`config.mk`:
```
export PLATFORM = ihp-sg13g2
export DESIGN_NAME = mem_port_arbiter
export DESIGN_NICKNAME = d
export VERILOG_FILES = /design/src/rtl/mem_port_arbiter.sv
export SDC_FILE = /design/constraint.sdc
export NUM_CORES = 1
export LEC_CHECK = 0
export BUFFER_PORTS_ARGS = -buffer_cell sg13g2_buf_2
export CORE_MARGIN = 20
export CORE_UTILIZATION = 44
export DETAILED_ROUTE_END_ITERATION = 8
export PLACE_DENSITY = 0.7
export REMOVE_ABC_BUFFERS = 1
export SETUP_SLACK_MARGIN = 0.2
export SYNTH_ARGS = -nofsm -noshare
export SYNTH_HDL_FRONTEND = slang
export SYNTH_SLANG_ARGS = --single-unit
```
`constraint.sdc`:
```
create_clock -name clk_i -period 2.8 [get_ports clk_i]
set_input_delay 0.14 -clock clk_i [delete_from_list [all_inputs] [get_ports clk_i]]
set_output_delay 0.14 -clock clk_i [all_outputs]
set_load 0.005 [all_outputs]
```
`src/rtl/mem_port_arbiter.sv`:
```
// Two-requester arbiter for the shared memory port of the multicycle core.
// Round-robin grant on contention, fixed-latency access, one-cycle ack per owner.
module mem_port_arbiter #(
  parameter int unsigned AW  = 32,
  parameter int unsigned DW  = 32,
  parameter int unsigned LAT = 2
) (
  input  logic          clk_i,
  input  logic          rst_i,
  input  logic          cpu_req_i,
  input  logic          cpu_we_i,
  input  logic [AW-1:0] cpu_addr_i,
  input  logic [DW-1:0] cpu_wdata_i,
  output logic [DW-1:0] cpu_rdata_o,
  output logic          cpu_ack_o,
  input  logic          ld_req_i,
  input  logic          ld_we_i,
  input  logic [AW-1:0] ld_addr_i,
  input  logic [DW-1:0] ld_wdata_i,
  output logic [DW-1:0] ld_rdata_o,
  output logic          ld_ack_o,
  output logic          mem_en_o,
  output logic          mem_we_o,
  output logic [AW-1:0] mem_addr_o,
  output logic [DW-1:0] mem_wdata_o,
  input  logic [DW-1:0] mem_rdata_i,
  output logic          busy_o
);

  typedef enum logic [1:0] {StIdle, StAccess, StAck} state_e;

  localparam logic [3:0] CntInit = 4'(LAT - 1);

  state_e     state_q;
  logic [3:0] cnt_q;
  logic       owner_ld_q;
  logic       last_ld_q;
  logic       grant_ld;

  // Loader wins when alone, or when both request and the CPU was served last.
  assign grant_ld = ld_req_i && (!cpu_req_i || !last_ld_q);

  always_ff @(posedge clk_i) begin
    if (rst_i) begin
      state_q     <= StIdle;
      cnt_q       <= 4'd0;
      owner_ld_q  <= 1'b0;
      last_ld_q   <= 1'b1;
      mem_en_o    <= 1'b0;
      mem_we_o    <= 1'b0;
      mem_addr_o  <= '0;
      mem_wdata_o <= '0;
      cpu_ack_o   <= 1'b0;
      ld_ack_o    <= 1'b0;
      cpu_rdata_o <= '0;
      ld_rdata_o  <= '0;
      busy_o      <= 1'b0;
    end else begin
      cpu_ack_o <= 1'b0;
      ld_ack_o  <= 1'b0;
      unique case (state_q)
        StIdle: begin
          if (cpu_req_i || ld_req_i) begin
            owner_ld_q  <= grant_ld;
            last_ld_q   <= grant_ld;
            mem_we_o    <= grant_ld ? ld_we_i : cpu_we_i;
            mem_addr_o  <= grant_ld ? ld_addr_i : cpu_addr_i;
            mem_wdata_o <= grant_ld ? ld_wdata_i : cpu_wdata_i;
            cnt_q       <= CntInit;
            mem_en_o    <= 1'b1;
            busy_o      <= 1'b1;
            state_q     <= StAccess;
          end
        end
        StAccess: begin
          if (cnt_q == 4'd0) begin
            if (!mem_we_o) begin
              if (owner_ld_q) ld_rdata_o  <= mem_rdata_i;
              else            cpu_rdata_o <= mem_rdata_i;
            end
            ld_ack_o  <= owner_ld_q;
            cpu_ack_o <= !owner_ld_q;
            mem_en_o  <= 1'b0;
            mem_we_o  <= 1'b0;
            state_q   <= StAck;
          end else begin
            cnt_q <= cnt_q - 4'd1;
          end
        end
        StAck: begin
          busy_o  <= 1'b0;
          state_q <= StIdle;
        end
        default: state_q <= StIdle;
      endcase
    end
  end

endmodule
```
# == Word level (Yosys, flattened, before mapping) ==
# Index checks and enable logic that the tools add are counted.
# totals
ff_bits,141
inputBits,166
out_inout_bits,133
elab_cells,56
# classes
n_addsub,1
eq_ne,5
mux,15
bitwise,4
reduce_logical,18
# op_table
op,n
two-way mux 32 bit,2
two-way mux 4 bit,2
case mux 4 bit (2 select lines),1
AND reduction 4 bit,2
inequality test 2 bit (second input constant),3
case mux 1 bit (2 select lines),3
AND reduction 2 bit,3
AND reduction 3 bit,2
zero test 4 bit,1
two-way mux 1 bit,4
two-way mux 2 bit,2
inverter 1 bit,4
case mux 2 bit (2 select lines),1
nonzero test 2 bit,2
subtractor 4 x 1 -> 4 bit (second input constant),1
zero test 1 bit,3
OR reduction 3 bit,1
== test 2 x 1 -> 1 bit (second input constant),1
== test 2 bit (second input constant),1
zero test 2 bit,1
logical OR 1 bit,2
logical AND 1 bit,1

# == Logic depth before layout (Yosys ltp) ==
# Gate-level depths: netlist (run 1).
# logic_depth
ltp_word,6
depth_mapped,8
mapped_depth_nobuf,4

# == Worst setup path after synthesis (run 1) ==
# Ideal clock, no wire load.
# synth_timing
path_kind,reg2reg
start,reg state_q[0]
end,reg ld_rdata_o[0]
setup_ps,128
t_arrival_ps,837
required_time_ps,2672
path_slack_ps,1834
path_stages_with_launch,8
path_buffers,3
synth_period_minus_slack_ps,966
path_cell_list,dfrbpq_1 > nor2b_2 > buf_8 > and4_1 > buf_8 > buf_16 > nand2_2 > a21oi_2
# synth_via
elab_chain_len,2
# synth_lines
element,line,source
"start, declared",34,state_e state_q;
"start signal, assigned",45,state_q <= StIdle;
"start signal, assigned",72,state_q <= StAccess;
"start signal, assigned",85,state_q <= StAck;
== test 2 x 1 -> 1 bit,61,unique case (state_q)
AND reduction 4 bit (no source line),n/a,
"end signal, assigned",78,if (owner_ld_q) ld_rdata_o <= mem_rdata_i;
"end, declared",20,"output logic [DW-1:0] ld_rdata_o,"
# Every way passes these cells.
# A chain may end at the register's enable or synchronous reset.

# == Final worst setup path (run 1) ==
# layout_timing
start,reg state_q[1]
end,reg mem_addr_o[20]
# layout_via
elab_chain_len,2
# layout_lines
element,line,source
zero test 2 bit,61,
AND reduction 2 bit (no source line),n/a,
"end signal, assigned",67,mem_addr_o <= grant_ld ? ld_addr_i : cpu_addr_i;
"end, declared",24,"output logic [AW-1:0] mem_addr_o,"
# Every way passes these cells.

==> summary.txt, run 1 <==
Run status
  • Outcome: finished with violations
  • Failing checks: max-fanout violations

Timing
  • Final setup TNS: 0 ns
  • Max-fanout violation count: 1
  • Max-slew headroom: 0.8468
  • Final setup fails: 0
  • Final Cycle Share: 0.5669
  • Setup WS post-layout: 1.213 ns
  • Slew at the pin closest to its max-slew limit: 0.3841 ns
  • RSZ-0062 raised after global routing: no
  • FMAX: 630.0 MHz
  • Hold Fails Final Rpt: 0
  • Post-layout min period: 1.587 ns
  • Final Max Slew Viols: 0
  • Post-Route Skew: 0.004093 ns

Pwr
  • Lkg Pwr: 0.7873 uW
  • Power per cell area: 319.2 nW/um^2
  • Peak supply drop: 0.005831 V

Worst setup path
  • Worst EP required: ~3.0 ns
  • Crit. Startpoint: state_q[1]
  • R2R Path Start: state_q[1]
  • Crit path DAT: 1.82 ns
  • Critical path capture point type: register
  • Critical path type: register to register
  • CP Max Fanout: 6
  • Crit start category: register

Placed design
  • Pre-CTS WS: roughly 1.2 ns
  • Post-DP HPWL: 27,270 um
  • Port Buffer Count: 298
  • Gpl congestion: 0.6013

Floorplanning
  • DIE AREA: 45,320 um^2
  • Die H: 212.9 um
  • Core Rows: 45
  • Io pins: 299
  • Die width: 212.9 um
  • Core ar.: 29,310 um^2
  • TAP cells: 0
  • Starting Density: 0.4487

Yosys
  • Mapped Cells: 714
  • Flops & latches, synth: ~140
  • Seq/Total Area, Yosys: 0.5252
  • Netlist cell types: 31
  • Ys Warns: 1
  • Synthesized area: approximately 13,000 um^2
  • Syn avg cell area: 18.42 um^2

Layout
  • Area delta synth->final: 45.12%
  • Share of cells above drive strength 1: 0.3476
  • Net count, final: 1,461
  • Commonest cells after routing, fill and taps aside: buf_2, dfrbpq_1, tiehi
  • Most common cell after layout, fill and taps aside: buf_2
  • Diodes inserted: 0

Hold path
  • Hold Crit Class: input port to register
  • Hold wc startpoint: cpu_addr_i[26]

Clock network
  • Inserted Clock Buffers: 49
  • Max Root-Sink Buffers: 3
  • Clk root buf: buf_8
  • Postcts setup bufs: 0
  • CTS tree: done
  • Reg clk slew, reported paths: ~0.020 ns
  • Worst-Skew Late Latency: 0.37 ns
  • H-Tree Depth: 5
  • Total clock sinks: between 100 and 150

Drt
  • DR iter-0 viols: 259
  • DR pass1 iterations: 4
  • DR WL/cell: 26.09 um
  • Drt drc: 0
  • Vias per inst: 5.100
  • Total number of vias: 6,660
  • DRT antenna net count: 0
  • WL final: 34,080 um

Global routing
  • Overflow after GRT: 0
  • Vias in the first global route: 7,142
  • GRT Total Usage: 0.09782
  • Largest net degree at the start of global routing: 17
  • Global-route wire length before repair: 50,350 um
  • Initial antenna violation count: 0

Run
  • Max Cap Violations: 0
==> cell usage after synthesis (all sizes together) <==
cell type / instances / area [um^2]
a21o: 1 / 12.70
a221oi: 2 / 29.03
nand2: 133 / 1110
and3: 65 / 825.6
nor2b: 3 / 34.47
nand3b: 1 / 12.70
a21oi: 197 / 2114
and4: 3 / 43.55
mux2: 2 / 36.29
buf: 70 / 1161
inv: 4 / 21.77
nor3: 1 / 9.072
dfrbpq: 141 / 6907
nor4: 1 / 21.77
nand4: 2 / 21.77
nor2: 12 / 101.6
and2: 3 / 27.22
tiehi: 1 / 7.258
nand3: 2 / 18.14
or2: 1 / 9.072
nand2b: 1 / 9.072
o21ai: 67 / 607.8
a22oi: 1 / 10.85
==> final timing paths <==
check	end	slack, ns	depth (start not counted)
min reg2reg	ld_rdata_o[2]	0.30	2
max reg2reg	mem_addr_o[20]	1.21	9
max	mem_addr_o[20]	1.21	9
min	mem_addr_o[26]	0.007	3
==> critical path, cell delays in order, from the launching register on <==
cell and delay [ns]:
dfrbpq_1 0.21, nor2_2 0.12, nor2b_2 0.22, buf_1 0.17
buf_1 0.15, buf_1 0.14, buf_1 0.13, buf_1 0.16
o21ai_1 0.08, a21oi_1 0.08
==> routing by layer <==
metal,part of all wire,global-route usage,wire length (um),vias to the layer above
Metal4,0.018,0,607,0
Metal2,0.48,0.2241,16290,2938
Metal3,0.50,0.1723,17180,92
Metal5,0,0,0,-
Metal1,-,-,-,3630
==> registers in the layout, summed over array words and instances (netlist names) <==
signal / cells
cpu_rdata_o: 32
ld_rdata_o: 32
mem_addr_o: 32
mem_wdata_o: 32
cnt_q: 4
state_q: 2
busy_o: 1
cpu_ack_o: 1
last_ld_q: 1
ld_ack_o: 1
mem_en_o: 1
mem_we_o: 1
owner_ld_q: 1
==> area by class of cell <==
class / count / area, um^2
clock inverters: 13 / 70.76
clock buffers: 49 / 1504
tie cells: 141 / 1023
fillers: 1456 / 10220
repair buffers: 460 / 4505
multi-input cells: 498 / 5055
flip-flops and latches: 141 / 6907
inverters: 4 / 21.77
==> cells by family (layout without fill, tap and decap cells) <==
family,Yosys count,in the layout,synth area share
flip-flops,141,141,0.5252
buffers and inverters,74,526,0.08994
AO/OA/AOI/OAI,268,268,0.2109
AND/OR/NAND/NOR,228,228,0.1706
other,1,141,0.0005518
multiplexers,2,2,0.002759
==> report_power, final <==
| group | switching (uW) | internal (uW) |
|---|---|---|
| logic | 364 | 314 |
| clock network | 714 | 1700 |
| registers | 58.1 | 2940 |
==> stage by stage <==
| step | util | area [um^2] | hold WS (ns) | cells | total power, uW |
|---|---|---|---|---|---|
| CTS | 0.6512 | 19090 | 0.0006228 | 1306 | 6119 |
| global route | 0.6512 | 19090 | 0.001938 | 1306 | 6305 |
| finish | 0.6512 | 19090 | 0.007446 | 1306 | 6093 |
| floorplan | - | 13010 | 0.1899 | 784 | 3267 |
| detailed placement | 0.5590 | 16390 | 0.2901 | 1175 | 3628 |
| global placement | 0.5590 | 16390 | 0.2880 | 1175 | 3619 |
==> timing repair <==
| item | in CTS | in global routing |
|---|---|---|
| hold endpoints to repair | 101 | 0 |
| hold buffers | 69 | 0 |
| resized for setup | 0 | 0 |
(Power assumes the default switching activity.)
==> inputs of run 2 (changes only) <==
--- a/config.mk
+++ b/config.mk
@@ -9,7 +9,7 @@
 export CORE_MARGIN = 20
 export CORE_UTILIZATION = 44
 export DETAILED_ROUTE_END_ITERATION = 8
-export PLACE_DENSITY = 0.7
+export PLACE_DENSITY = 0.72
 export REMOVE_ABC_BUFFERS = 1
 export SETUP_SLACK_MARGIN = 0.2
 export SYNTH_ARGS = -nofsm -noshare
==> constraint.sdc (replaced) <==
create_clock -name clk_i -period 1.3 [get_ports clk_i]
set_input_delay 0.065 -clock clk_i [delete_from_list [all_inputs] [get_ports clk_i]]
set_output_delay 0.065 -clock clk_i [all_outputs]
set_load 0.005 [all_outputs]
==> run 2 against run 1 <==
  * The flow still finishes with violations (max-fanout violations)
  * Largest cell class unchanged
  * Sequential power is 120% higher
  * Largest power group unchanged
  * Critical path depth is 4 lower
  * Routed wire length is 32% higher
  * Die area stayed put
  * Design area is 12% higher
  * Setup slack worse by 0.98 ns
  * Hold slack better by 0.021 ns
==> summary.txt, run 2 (synthesis results as in run 1) <==
Floorplanning
  • Die H: 212.9 um
  • TAP cells: 0
  • Core Rows: 45
  • Starting Density: 0.4487
  • Io pins: 299
  • DIE AREA: about 45,000 um^2
  • Die width: about 210 um
  • Core ar.: 29,310 um^2

Hold path
  • Hold Crit Class: input port to register

Run status
  • Failing checks: max-fanout violations
  • Outcome: finished with violations

Drt
  • Total number of vias: 8,147
  • Drt drc: 0
  • DR iter-0 viols: roughly 620
  • DRT antenna net count: 0
  • Vias per inst: about 5.7
  • DR WL/cell: 31.48 um
  • WL final: around 45,000 um
  • DR pass1 iterations: 4

Placed design
  • Post-DP HPWL: 28,060 um
  • Pre-CTS WS: 0.09133 ns
  • Port Buffer Count: a little under 300
  • Gpl congestion: 0.6332

Clock network
  • Max Root-Sink Buffers: 3
  • H-Tree Depth: 5
  • Total clock sinks: 141
  • Inserted Clock Buffers: a little under 50
  • Worst-Skew Late Latency: 0.37 ns
  • Reg clk slew, reported paths: 0.03 ns
  • Clk root buf: buf_8
  • CTS tree: done

Worst setup path
  • Worst EP required: around 1.6 ns
  • Slowest cell delay on critical path: 0.38 ns
  • Slowest-stage cell, CP: dlygate4sd3_1
  • Critical path capture point type: register
  • Family with the most delay on the worst path: buffers and inverters
  • Worst path cell trace: nor2_2 > buf_2 > and3_1 > o21ai_1 > dlygate4sd3_1
  • Worst Path Buf+Inv: 2
  • CP Max Fanout: 4
  • Crit path DAT: about 1.3 ns
  • Critical path type: register to register
  • Crit start category: register

Timing
  • Final setup fails: 0
  • Post-Route Skew: 0.005848 ns
  • Final Max Slew Viols: 0
  • Max-slew headroom: 0.8986
  • Max-fanout violation count: 1
  • Slew at the pin closest to its max-slew limit: roughly 0.25 ns
  • Final Cycle Share: 0.8241
  • Hold Fails Final Rpt: 0
  • RSZ-0062 raised after global routing: no
  • Setup WS post-layout: 0.2286 ns
  • Post-layout min period: 1.071 ns
  • FMAX: 933.4 MHz

Global routing
  • Largest net degree at the start of global routing: 17
  • Global-route wire length before repair: about 63,000 um
  • Vias in the first global route: 8,164
  • Overflow after GRT: 0
  • Initial antenna violation count: 0
  • GRT Total Usage: 0.1252

Layout
  • Net count, final: 1,589
  • Share of cells above drive strength 1: 0.3696
  • Commonest cells after routing, fill and taps aside: buf_2, dlygate4sd3_1, tiehi
  • Area delta synth->final: 62.66%
  • Most common cell after layout, fill and taps aside: buf_2
  • Util after Layout: 0.7299
  • Diodes inserted: 0
  • Fillers: 1,167

Pwr
  • Design Power: 13,740 uW
  • Lkg Pwr: roughly 0.73 uW
  • Peak supply drop: 0.01101 V
  • Power per cell area: 642.2 nW/um^2

Run
  • Max Cap Violations: 0
run 2: cell count changes in the layout (fill, tap and decap cells not counted), sizes merged:
| cell | before | now |
|---|---|---|
| dlygate4sd3 | 69 | 162 |
| buf | 440 | 475 |
run 2: path summary, 6_finish.rpt:
| kind | from | end | slack (ns) | cells past startpoint |
|---|---|---|---|---|
| max reg2reg | state_q[1] | last_ld_q | 0.23 | 5 |
| max | state_q[1] | last_ld_q | 0.23 | 5 |
| min reg2reg | owner_ld_q | cpu_ack_o | 0.30 | 1 |
| min | ld_addr_i[12] | mem_addr_o[12] | 0.03 | 4 |
run 2: layout make-up:
type                    count  area [um^2]  share of cell area
clock inverters            13        70.76            0.003308
tie cells                 141         1023             0.04783
inverters                   4        21.77            0.001018
clock buffers              49         1504             0.07031
repair buffers            588         6733              0.3147
multi-input cells         498         5127              0.2397
flip-flops and latches    141         6913              0.3231
run 2: power by group:
part	total, uW	switching (uW)	internal, uW
Clock	5300	1620	3680
Combinational	1970	981	985
Sequential	6470	146	6330
Total	13700	2750	11000
run 2: metrics by stage:
stage | hold slack, ns | cell area (um^2) | setup TNS [ns] | instances
after floorplan | 0.1149 | 13010 | -88.24 | 784
after global placement | 0.2446 | 16810 | 0 | 1203
after detailed placement | 0.2487 | 16820 | 0 | 1204
after CTS | 0.002313 | 21090 | 0 | 1430
after global routing | 0.01234 | 21390 | 0 | 1434
final | 0.02874 | 21390 | 0 | 1434
run 2: per-layer routing:
metal	track usage	wire [um]
Metal2	0.3020	20920
Metal3	0.1958	20020
Metal4	0.01647	4090
Metal5	0.0003859	125
run 2: what timing repair did:
| item | in CTS | in global routing |
|---|---|---|
| setup endpoints to repair | 73 | 116 |
| endpoints found under the hold margin | 130 | 0 |
| hold buffers | 162 | 0 |
| gates resized for setup | 11 | 57 |
| pin swaps | 1 | 4 |
| setup buffers | 2 | 4 |
run 2: worst min-delay path: stages:
cell     delay [ns]
buf_2          0.07
and3_1         0.08
a21oi_1        0.07
a21oi_1        0.08
